--- src/rtl/prom_ctrl_pkg.sv ---
// Shared types and constants for the PROM lookup scheduler.
package prom_ctrl_pkg;

    localparam int unsigned PROM_AW = 9;

    typedef enum logic [1:0] {
        IDLE  = 2'd0,
        SWEEP = 2'd1,
        DONE  = 2'd2
    } sched_state_t;

    typedef logic [PROM_AW-1:0] prom_addr_t;

    localparam prom_addr_t SWEEP_LAST = '1;

endpackage

--- src/rtl/prom_bit_fn.sv ---
// Combinational 9-input, 1-output PROM bit function.
//   addr : PROM address (bits 6 and 8 do not affect the result)
//   y_c  : PROM bit at addr
module prom_bit_fn
    import prom_ctrl_pkg::*;
(
    input  prom_addr_t addr,
    output logic       y_c
);

    // Bits 6 and 8 are don't-care inputs of this function.
    logic unused_bits;
    assign unused_bits = ^{addr[6], addr[8]};

    // x0 set: one only when x1..x3 are all zero; x0 clear: one when any of x1..x5,x7 is set.
    assign y_c = addr[0] ? ~|addr[3:1] : |{addr[7], addr[5:1]};

endmodule

--- src/rtl/prom_lookup_sched.sv ---
// Round-robin shared access to one PROM bit function, plus a full-address
// self-sweep that counts ones for signature checking.
//   clk, rst_n   : clock, asynchronous active-low reset
//   req_valid    : per-requester lookup request
//   req_addr     : per-requester address, slice i = [9*i+8:9*i]
//   req_ready    : one-hot grant (combinational), accept = valid & ready
//   resp_valid   : one-hot response pulse, one cycle after accept
//   resp_data    : PROM bit for the flagged response
//   sweep_start  : pulse to start a 512-address sweep from IDLE
//   sweep_busy   : high while sweeping
//   sweep_done   : one-cycle pulse at sweep completion
//   ones_count   : ones counted in the last sweep
module prom_lookup_sched
    import prom_ctrl_pkg::*;
#(
    parameter int unsigned NREQ = 4,
    parameter int unsigned CW   = 10
) (
    input  logic                    clk,
    input  logic                    rst_n,
    input  logic [NREQ-1:0]         req_valid,
    input  logic [NREQ*PROM_AW-1:0] req_addr,
    output logic [NREQ-1:0]         req_ready,
    output logic [NREQ-1:0]         resp_valid,
    output logic                    resp_data,
    input  logic                    sweep_start,
    output logic                    sweep_busy,
    output logic                    sweep_done,
    output logic [CW-1:0]           ones_count
);

    localparam int unsigned PW = (NREQ > 1) ? $clog2(NREQ) : 1;

    sched_state_t    state_q, state_d;
    logic [PW-1:0]   ptr_q, ptr_d;
    prom_addr_t      sweep_addr_q, sweep_addr_d;
    logic [CW-1:0]   ones_q, ones_d;
    logic [NREQ-1:0] resp_valid_q, resp_valid_d;
    logic            resp_data_q, resp_data_d;

    logic            grant_en_c;
    logic            gnt_found_c;
    logic [PW-1:0]   gnt_idx_c;
    logic [NREQ-1:0] gnt_c;
    prom_addr_t      gnt_addr_c;
    prom_addr_t      prom_in_c;
    logic            prom_y_c;

    // Grants only in IDLE, out of reset, and never in the cycle a sweep is requested.
    assign grant_en_c = rst_n && (state_q == IDLE) && !sweep_start;

    // Round-robin pick: first pass looks at or after the pointer, second pass wraps.
    always_comb begin
        gnt_found_c = 1'b0;
        gnt_idx_c   = '0;
        gnt_c       = '0;
        gnt_addr_c  = '0;
        if (grant_en_c) begin
            for (int i = 0; i < int'(NREQ); i++) begin
                if (!gnt_found_c && req_valid[i] && (PW'(i) >= ptr_q)) begin
                    gnt_found_c = 1'b1;
                    gnt_idx_c   = PW'(i);
                    gnt_addr_c  = req_addr[i*PROM_AW +: PROM_AW];
                end
            end
            for (int i = 0; i < int'(NREQ); i++) begin
                if (!gnt_found_c && req_valid[i]) begin
                    gnt_found_c = 1'b1;
                    gnt_idx_c   = PW'(i);
                    gnt_addr_c  = req_addr[i*PROM_AW +: PROM_AW];
                end
            end
            if (gnt_found_c) begin
                gnt_c[gnt_idx_c] = 1'b1;
            end
        end
    end

    // Single function instance shared between the sweep walker and the granted requester.
    assign prom_in_c = (state_q == SWEEP) ? sweep_addr_q : gnt_addr_c;

    prom_bit_fn u_prom_bit_fn (
        .addr (prom_in_c),
        .y_c  (prom_y_c)
    );

    // Next-state, pointer, sweep and response logic.
    always_comb begin
        state_d      = state_q;
        ptr_d        = ptr_q;
        sweep_addr_d = sweep_addr_q;
        ones_d       = ones_q;
        resp_valid_d = '0;
        resp_data_d  = 1'b0;
        case (state_q)
            IDLE: begin
                if (sweep_start) begin
                    state_d      = SWEEP;
                    sweep_addr_d = '0;
                    ones_d       = '0;
                end else if (gnt_found_c) begin
                    ptr_d        = (32'(gnt_idx_c) == NREQ - 1) ? '0 : gnt_idx_c + PW'(1);
                    resp_valid_d = gnt_c;
                    resp_data_d  = prom_y_c;
                end
            end
            SWEEP: begin
                ones_d       = ones_q + CW'(prom_y_c);
                sweep_addr_d = sweep_addr_q + prom_addr_t'(1);
                if (sweep_addr_q == SWEEP_LAST) begin
                    state_d = DONE;
                end
            end
            DONE: begin
                state_d = IDLE;
            end
            default: begin
                state_d = IDLE;
            end
        endcase
    end

    always_ff @(posedge clk or negedge rst_n) begin
        if (!rst_n) begin
            state_q      <= IDLE;
            ptr_q        <= '0;
            sweep_addr_q <= '0;
            ones_q       <= '0;
            resp_valid_q <= '0;
            resp_data_q  <= 1'b0;
        end else begin
            state_q      <= state_d;
            ptr_q        <= ptr_d;
            sweep_addr_q <= sweep_addr_d;
            ones_q       <= ones_d;
            resp_valid_q <= resp_valid_d;
            resp_data_q  <= resp_data_d;
        end
    end

    assign req_ready  = gnt_c;
    assign resp_valid = resp_valid_q;
    assign resp_data  = resp_data_q;
    assign sweep_busy = (state_q == SWEEP);
    assign sweep_done = (state_q == DONE);
    assign ones_count = ones_q;

endmodule
--- config.mk ---
export PLATFORM = ihp-sg13g2
export DESIGN_NAME = prom_lookup_sched
export DESIGN_NICKNAME = d
export VERILOG_FILES = /design/src/rtl/prom_ctrl_pkg.sv /design/src/rtl/prom_bit_fn.sv /design/src/rtl/prom_lookup_sched.sv
export SDC_FILE = /design/constraint.sdc
export NUM_CORES = 1
export LEC_CHECK = 0
export BUFFER_PORTS_ARGS = -buffer_cell sg13g2_buf_2
export CAP_MARGIN = 40
export CORE_MARGIN = 35
export CORE_UTILIZATION = 50
export DETAILED_ROUTE_END_ITERATION = 16
export GPL_ROUTABILITY_DRIVEN = 1
export GPL_TIMING_DRIVEN = 0
export HOLD_SLACK_MARGIN = 0.05
export PLACE_DENSITY = 0.75
export SYNTH_ARGS = -nofsm -noshare
export SYNTH_HDL_FRONTEND = slang
export SYNTH_SLANG_ARGS = --single-unit
--- constraint.sdc ---
create_clock -name clk -period 1.98 [get_ports clk]
set_clock_uncertainty 0.1 [all_clocks]
set_input_delay 0.396 -clock clk [delete_from_list [all_inputs] [get_ports clk]]
set_output_delay 0.396 -clock clk [all_outputs]
set_load 0.03 [all_outputs]
==> results of run 1 <==
-- metrics by stage --
step	worst slack (ns)	util (%)	hold slack, ns
after floorplan	0.151	-	0.182
after global placement	-0.341	62.1	0.206
after detailed placement	-0.407	63.5	0.210
after CTS	0.00283	65.4	0.226
after global routing	-0.000679	66.8	0.245
final	0.0925	66.8	0.228
-- worst min path at each step --
stage / startpoint / to / slack [ns] / cells past startpoint
floorplan: sweep_addr_q[7] / sweep_addr_q[7] / 0.18 / 1
global placement: sweep_addr_q[7] / sweep_addr_q[7] / 0.21 / 1
detailed placement: sweep_addr_q[7] / sweep_addr_q[7] / 0.21 / 1
CTS: sweep_addr_q[7] / sweep_addr_q[7] / 0.23 / 1
global route: sweep_addr_q[7] / sweep_addr_q[7] / 0.24 / 1
finish: sweep_addr_q[7] / sweep_addr_q[7] / 0.23 / 1
-- area by class of cell --
type / count / area [um^2]
inverter: 21 / 116
timing repair buffer: 77 / 689
fill: 313 / 2020
sequential: 28 / 1370
clock buffer: 5 / 72.6
multi-input combinational: 172 / 1710
buffer: 8 / 111
-- power breakdown --
group / internal (W) / switching, W / total [W]
Clock: 0.0000937 / 0.000120 / 0.000214
Sequential: 0.000955 / 0.000106 / 0.00106
Combinational: 0.000231 / 0.000301 / 0.000532
Total: 0.00128 / 0.000528 / 0.00181
-- cell usage in the layout, fill, tap and decap left out, types with 5 or more instances in the layout --
| master | count |
|---|---|
| a21o_1 | 13 |
| nor4_2 | 5 |
| buf_1 | 19 |
| nand2b_1 | 9 |
| buf_4 | 6 |
| a21oi_1 | 14 |
| and2_1 | 7 |
| inv_1 | 20 |
| nor4_1 | 5 |
| nor3_1 | 23 |
| a22oi_1 | 15 |
| nand3_1 | 7 |
| o21ai_1 | 13 |
| nand2_1 | 21 |
| dfrbpq_1 | 28 |
| nor2_1 | 16 |
| buf_2 | 61 |
-- routing by layer --
metal   wire length [um]  global-route usage, %  vias up  part of all wire [%]
Metal1                 -                      -     1005                     -
Metal2              4400                   12.0      859                    53
Metal5                 0                      0        -                     0
Metal4               169                 0.0797        0                   2.0
Metal3              3690                   8.04       34                    45
-- registers in the layout, summed over array words and instances, names as in the netlist --
signal / flops
resp_data: 1
resp_valid: 4
sweep_addr_q: 9
ones_count: 10
state_q: 2
ptr_q: 2
-- Yosys cell counts (all sizes together) (3+ instances only) --
master | count | share of area [%]
nand2 | 21 | 4.6
inv | 21 | 3.5
a221oi | 3 | 1.3
a21o | 13 | 5.0
nand4 | 3 | 0.99
nor4 | 10 | 4.3
a22oi | 15 | 5.0
dfrbpq | 28 | 42
nor2 | 16 | 3.5
a21oi | 15 | 4.1
nand2b | 9 | 2.5
nor2b | 5 | 1.5
buf | 8 | 3.4
or2 | 5 | 1.5
nor3 | 23 | 6.4
o21ai | 13 | 3.6
nand3 | 7 | 1.9
and2 | 7 | 1.9
-- worst max-delay path: cells and delay by family --
kind	cells	cell delay (ns)
compound gates	1	0.25
buf+inv	5	0.46
simple gates	2	0.29
-- cells by family (layout without fill, tap and decap cells) --
family                 count (synthesis)  count (layout)  share of synthesized area, %
AO/OA/AOI/OAI                         59              59                          19.0
buffers and inverters                 29             111                          6.90
flip-flops                            28              28                          41.8
AND/OR/NAND/NOR                      112             112                          31.8
multiplexers                           1               1                         0.552
-- what timing repair did --
action | 4_1_cts | 5_1_grt
endpoints found under the setup margin | 13 | 14
setup buffers | 4 | 7
pin swaps | 6 | 5
gates resized for setup | 2 | 8
==> results.py, run 1 <==
metrics = {
    "logic_synthesis": {
        "synth_cells": 229,
        "synth_nets": 272,
        "ys_warn_count": 1,
        "synth_ff_type": "dfrbpq_1",
        "synth.avg_cell_area_um2": 14.3,
        "synthesis.area_mm2": 0.00329,
        "synth-seq-cells": 28,
        "synthDistinctLibCells": 30,
        "seq_area_frac_synth_pct": 41.8,
    },
    "place": {
        "placed_area_mm2": 0.00387,
        "dp_cells": 296,
        "place.gp.congestion": 0.524,
        "io_buffers": 55,
        "hpwl_um": 6620,
    },
    "global_routing": {
        "grt_max_degree": 9,
        "grt_pass1_wl_um": 12500,
        "first_global_vias": 1916,
        "antenna_found_initial": 0,
        "grt_use_total_pct": 4.92,
        "gr-total-overflow": 0,
    },
    "route": {
        "vias": 1898,
        "drc": 0,
        "wirelength_um": 8270,
        "wl_per_cell_um": 26.6,
        "drt_iter0_markers": 128,
        "antenna_left": 0,
        "viasPerCell": 6.10,
        "firstDrtPassIters": 4,
    },
    "timing": {
        "fmax_mhz": 530,
        "setup_violations": 0,
        "worst_slew_pin_slew_ns": 0.330,
        "period_share_pct": 95.3,
        "tns_ns": 0,
        "drv_slew": 0,
        "min_period_ns": 1.89,
        "final_hold_viol_count": 0,
        "rsz0062_at_grt": "yes",
        "drv_fanout": 0,
        "maxSlewHeadroom_pct": 86.8,
    },
    "min_path": {
        "hold_path.class": "reg -> reg",
    },
    "critical_path": {
        "rrSetupSlack_ns": 0.12,
        "reg2reg_depth": 11,
        "slowest_delay_ns": 0.25,
        "arrival_ns": 1.39,
        "startpoint_type": "input port",
        "reg2reg_from": "ptr_q[1]",
        "path_common_cell": "buf_1",
        "crit_slowest_cell": "a221oi_1",
        "r2r_end": "ones_count[9]",
        "path_class": "in -> out",
        "endpoint_kind": "output pin",
        "cp_max_fo": 7,
        "critPathRequiredTime_ns": 1.48,
        "cp-startpoint": "req_valid[0]",
        "endpoint": "req_ready[1]",
        "path_cells": "buf_2 -> or2_2 -> a221oi_1 -> buf_1 -> buf_1 -> buf_1 -> and2_1 -> buf_8",
    },
    "status": {
        "outcome": "finished, final reports clean",
    },
    "cells_and_area": {
        "fin_nets": 356,
        "area_growth_pct": 24.0,
        "final_cell_area_mm2": 0.00408,
        "drive_gt1_share_pct": 26.7,
        "fin_cells": 311,
        "antenna_cells": 0,
    },
    "die": {
        "taps": 0,
        "die_w_um": 151,
        "die_area_mm2": 0.0228,
        "rows": 20,
        "fp.dieH_um": 151,
        "io_pins": 64,
        "start_util_pct": 53.9,
        "core-area_mm2": 0.00610,
    },
    "pwr": {
        "vdd_drop_max_uv": 4070,
        "p_leak_nw": 150,
        "power_density_mw_per_mm2": 444,
        "power.total_w": 0.00181,
    },
    "clocking": {
        "worstSkewPairLatency_ns": 0.20,
        "cts_sinks": 28,
        "root_buffer": "buf_4",
        "clkSlewWorstSetupHoldPaths_ns": 0.05,
        "clock_path_buffers": 2,
        "hold_buffers": 0,
        "cts-buffers-inserted": 5,
        "tritoncts": "done",
        "htreeDepth": 2,
    },
    "flow_run": {
        "timing.max_cap.violations": 0,
    },
}
(Power assumes the default switching activity.)
==> run 2: changes to the inputs <==
--- a/config.mk
+++ b/config.mk
@@ -5,7 +5,7 @@
 export SDC_FILE = /design/constraint.sdc
 export NUM_CORES = 1
 export LEC_CHECK = 0
-export BUFFER_PORTS_ARGS = -buffer_cell sg13g2_buf_2
+export BUFFER_PORTS_ARGS = -buffer_cell sg13g2_buf_4
 export CAP_MARGIN = 40
 export CORE_MARGIN = 35
 export CORE_UTILIZATION = 50
==> results.py, run 2 (synthesized netlist as in run 1, its figures left out) <==
metrics = {
    "status": {
        "outcome": "finished, final reports clean",
    },
    "route": {
        "wl_metal3_um": 3680,
        "wl_metal2_um": 4530,
        "dr_wl_metal4_um": 212,
        "antenna_left": 0,
        "viasPerCell": 5.91,
        "firstDrtPassIters": 4,
        "drt_iter0_markers": 177,
        "drc": 0,
        "vias": 1869,
        "wl_per_cell_um": 26.7,
        "wirelength_um": 8420,
    },
    "cells_and_area": {
        "final_cell_mix": "61 x buf_4, 27 x dfrbpq_1, 23 x buf_1, 23 x nor3_1, 21 x nand2_1",
        "seq_area_mm2": 0.00137,
        "utilization_pct": 72.2,
        "multiInputGateArea_mm2": 0.00171,
        "fin_nets": 361,
        "area_growth_pct": 33.9,
        "drive_gt1_share_pct": 26.9,
        "antenna_cells": 0,
        "final_common_cell": "buf_4",
        "fillCellCount": 304,
        "fin_cells": 316,
        "largest_reg_flops": 10,
    },
    "pwr": {
        "p_leak_nw": 135,
        "power_density_mw_per_mm2": 424,
        "vdd_drop_max_uv": 5060,
    },
    "timing": {
        "tns_ns": 0,
        "setup_violations": 0,
        "drv_slew": 0,
        "min_period_ns": 1.88,
        "maxSlewHeadroom_pct": 87.2,
        "drv_fanout": 0,
        "whs_ns": 0.225,
        "worst_slew_pin_slew_ns": 0.321,
        "period_share_pct": 95.1,
        "final_hold_viol_count": 0,
        "setup_ws_ns": 0.0976,
        "rsz0062_at_grt": "yes",
        "fmax_mhz": 531,
    },
    "global_routing": {
        "gr-total-overflow": 0,
        "grt_max_degree": 9,
        "antenna_found_initial": 0,
        "grt_use_total_pct": 5.11,
        "grt_pass1_wl_um": 12900,
        "first_global_vias": 1936,
    },
    "critical_path": {
        "path_class": "in -> reg",
        "critPathRequiredTime_ns": 1.96,
        "arrival_ns": 1.86,
        "endpoint_kind": "flip-flop",
        "startpoint_type": "input port",
        "cp_max_fo": 5,
    },
    "die": {
        "start_util_pct": 53.9,
        "die_area_mm2": 0.0228,
        "die_w_um": 151,
        "taps": 0,
        "rows": 20,
        "fp.dieH_um": 151,
        "io_pins": 64,
        "core-area_mm2": 0.00610,
    },
    "min_path": {
        "hold_path.class": "reg -> reg",
    },
    "place": {
        "place.gp.congestion": 0.519,
        "io_buffers": 55,
        "place_ws_ns": -0.389,
        "hpwl_um": 6820,
        "dp_cells": 296,
    },
    "clocking": {
        "htreeDepth": 2,
        "clock_path_buffers": 2,
        "clkSlewWorstSetupHoldPaths_ns": 0.05,
        "hold_buffers": 0,
        "cts_sinks": 28,
        "root_buffer": "buf_4",
        "tritoncts": "done",
        "worstSkewPairLatency_ns": 0.20,
        "cts-buffers-inserted": 5,
    },
    "flow_run": {
        "timing.max_cap.violations": 0,
    },
}
## run 2: final timing paths
path	slack, ns	end	cells after the start	startpoint
max	0.1	ones_count[4]	11	rst_n
min	0.22	sweep_addr_q[7]	1	sweep_addr_q[7]
max reg2reg	0.12	ones_count[8]	12	ptr_q[1]
min reg2reg	0.22	sweep_addr_q[7]	1	sweep_addr_q[7]
max in group asynchronous	0.93	resp_valid[3]	4	rst_n
min in group asynchronous	0.42	sweep_addr_q[0]	2	rst_n
## run 2: per-stage QoR
stage / total power, W / instance area [um^2]
2_1_floorplan: 0.00140 / 3290
4_1_cts: 0.00185 / 4310
5_1_grt: 0.00196 / 4400
3_3_place_gp: 0.00162 / 4080
3_5_place_dp: 0.00164 / 4170
6_report: 0.00187 / 4400
## run 2: timing repair
item	in CTS	in global routing
setup buffers	6	9
endpoints found under the setup margin	13	14
resized for setup	2	6
pin swaps	6	7
## run 2: power by group
group | internal [W] | switching (W)
clock | 0.0000936 | 0.000117
sequential | 0.000956 | 0.000115
combinational | 0.000281 | 0.000303
total | 0.00133 | 0.000535
## run 2: final cells by class
cell class / count / area share [%]
timing repair buffer: 82 / 23.0
sequential: 28 / 31.2
clock buffer: 5 / 1.65
inverter: 21 / 2.64
buffer: 8 / 2.52
multi-input combinational: 172 / 39.0
## run 2: metal layers
layer / share of wire (%) / vias up / GRT usage (%)
Metal5: 0 / - / 0
Metal4: 2.5 / 0 / 0
Metal3: 44 / 41 / 8.22
Metal2: 54 / 818 / 12.7
Metal1: - / 1010 / -
## run 2: critical path: stages
cell      delay, ns
buf_4          0.06
buf_1          0.13
buf_2          0.15
nand3b_1       0.18
buf_1          0.11
nor2_1         0.07
a22oi_1        0.07
and4_2         0.16
or4_2          0.30
or4_1          0.20
nand3_1        0.04
==> run 3: changes to the inputs <==
--- a/config.mk
+++ b/config.mk
@@ -6,7 +6,7 @@
 export NUM_CORES = 1
 export LEC_CHECK = 0
 export BUFFER_PORTS_ARGS = -buffer_cell sg13g2_buf_4
-export CAP_MARGIN = 40
+export CAP_MARGIN = 20
 export CORE_MARGIN = 35
 export CORE_UTILIZATION = 50
 export DETAILED_ROUTE_END_ITERATION = 16
@@ -14,6 +14,7 @@
 export GPL_TIMING_DRIVEN = 0
 export HOLD_SLACK_MARGIN = 0.05
 export PLACE_DENSITY = 0.75
+export SLEW_MARGIN = 20
 export SYNTH_ARGS = -nofsm -noshare
 export SYNTH_HDL_FRONTEND = slang
 export SYNTH_SLANG_ARGS = --single-unit
==> constraint.sdc (replaced) <==
create_clock -name clk -period 2 [get_ports clk]
set_clock_uncertainty 0.1 [all_clocks]
set_input_delay 0.4 -clock clk [delete_from_list [all_inputs] [get_ports clk]]
set_output_delay 0.4 -clock clk [all_outputs]
set_load 0.03 [all_outputs]
==> results.py, run 3 (synthesized netlist as in run 1, its figures left out) <==
metrics = {
    "clocking": {
        "cts_sinks": 28,
        "root_buffer": "buf_4",
        "clock_path_buffers": 2,
        "clkSlewWorstSetupHoldPaths_ns": 0.05,
        "cts-buffers-inserted": 5,
        "tritoncts": "done",
        "worstSkewPairLatency_ns": 0.20,
        "hold_buffers": 0,
        "htreeDepth": 2,
    },
    "route": {
        "top_layer": "Metal4",
        "wl_per_cell_um": 27.0,
        "wl_metal2_um": 4490,
        "dr_wl_metal4_um": 157,
        "firstDrtPassIters": 4,
        "viasPerCell": 5.89,
        "vias": 1833,
        "antenna_left": 0,
        "wirelength_um": 8390,
        "wl_metal3_um": 3750,
        "drc": 0,
        "drt_iter0_markers": 186,
    },
    "global_routing": {
        "grt_use_total_pct": 5.09,
        "grt_pass1_wl_um": 12900,
        "first_global_vias": 1914,
        "grt_max_degree": 9,
        "antenna_found_initial": 0,
        "gr-total-overflow": 0,
    },
    "die": {
        "die_w_um": 151,
        "start_util_pct": 53.9,
        "die_area_mm2": 0.0228,
        "fp.dieH_um": 151,
        "core-area_mm2": 0.00610,
        "io_pins": 64,
        "taps": 0,
        "rows": 20,
    },
    "place": {
        "place_ws_ns": -0.373,
        "io_buffers": 55,
        "place.gp.congestion": 0.519,
        "hpwl_um": 6820,
    },
    "min_path": {
        "worstHoldStart": "sweep_addr_q[7]",
        "hold_end": "sweep_addr_q[7]",
        "whs_path_depth": 1,
        "hold_path.class": "reg -> reg",
    },
    "status": {
        "outcome": "finished, final reports clean",
    },
    "cells_and_area": {
        "largest_reg_flops": 10,
        "antenna_cells": 0,
        "final_cell_mix": "61 x buf_4, 28 x dfrbpq_1, 23 x nor3_1, 21 x nand2_1",
        "drive_gt1_share_pct": 26.7,
        "area_growth_pct": 32.7,
        "utilization_pct": 71.5,
        "fin_nets": 356,
        "final_common_cell": "buf_4",
    },
    "critical_path": {
        "startpoint_type": "input port",
        "path_class": "in -> out",
        "reg2reg_from": "ptr_q[1]",
        "reg2reg_depth": 12,
        "arrival_ns": 1.40,
        "critPathRequiredTime_ns": 1.50,
        "endpoint_kind": "output pin",
        "r2r_end": "ones_count[2]",
        "cp_max_fo": 5,
        "cp-startpoint": "rst_n",
        "rrSetupSlack_ns": 0.12,
    },
    "pwr": {
        "power.total_w": 0.00184,
        "p_leak_nw": 136,
        "clkPwrFrac_pct": 11.4,
        "vdd_drop_max_uv": 5070,
        "switchingPower_w": 0.000529,
        "power_density_mw_per_mm2": 423,
        "comb_power_share_pct": 31.2,
        "switching_share_pct": 28.7,
        "p_seq_share_pct": 57.4,
        "intPower_w": 0.00132,
    },
    "timing": {
        "fmax_mhz": 526,
        "worst_slew_pin_slew_ns": 0.327,
        "drv_slew": 0,
        "period_share_pct": 95.0,
        "drv_fanout": 0,
        "setup_ws_ns": 0.0995,
        "maxSlewHeadroom_pct": 86.9,
        "rsz0062_at_grt": "yes",
        "final_hold_viol_count": 0,
        "min_period_ns": 1.90,
        "setup_violations": 0,
        "tns_ns": 0,
        "whs_ns": 0.224,
    },
    "flow_run": {
        "timing.max_cap.violations": 0,
    },
}
## run 3: final cells by class
cell class / instances / area, um^2
Fill cell: 309 / 1730
Multi-Input combinational cell: 172 / 1720
Sequential cell: 28 / 1370
Timing Repair Buffer: 77 / 973
Inverter: 21 / 116
Buffer: 8 / 111
Clock buffer: 5 / 72.6
## run 3: worst max path at each step
stage,to,slack [ns],cells past startpoint
4_1_cts,req_ready[0],0.007,6
3_5_place_dp,ones_count[4],-0.37,9
6_report,req_ready[0],0.1,7
2_1_floorplan,ones_count[5],0.17,8
3_3_place_gp,ones_count[4],-0.21,7
5_1_grt,ones_count[9],-0.008,10
## run 3: critical path, cell delays in order
cell      delay (ns)
buf_4           0.06
buf_1           0.13
buf_1           0.18
nand3b_1        0.17
buf_4           0.12
nor4_2          0.17
buf_4           0.16
## run 3: timing repair
action	CTS	global route
hold endpoints to repair	0	0
setup buffers	2	9
setup endpoints to repair	12	13
resized for setup	1	6
pin swaps	3	6
## run 3: metal layers
layer   global-route usage [%]  up-vias
Metal5                       0        -
Metal4                       0        0
Metal3                    8.19       29
Metal2                    12.6      803
Metal1                       -     1001
## run 3: metrics by stage
stage / cell area, um^2 / instances
after floorplan: 3290 / 229
after CTS: 4270 / 303
after global routing: 4360 / 311
after detailed placement: 4170 / 296
final: 4360 / 311
after global placement: 4080 / 284
## run 3: power by group through the flow
stage	registers, W	logic, W	clock network, W
detailed placement	0.00106	0.000556	0
global placement	0.00106	0.000540	0
finish	0.00106	0.000576	0.000209
floorplan	0.00111	0.000279	0
CTS	0.00106	0.000562	0.000214
global route	0.00107	0.000634	0.000235
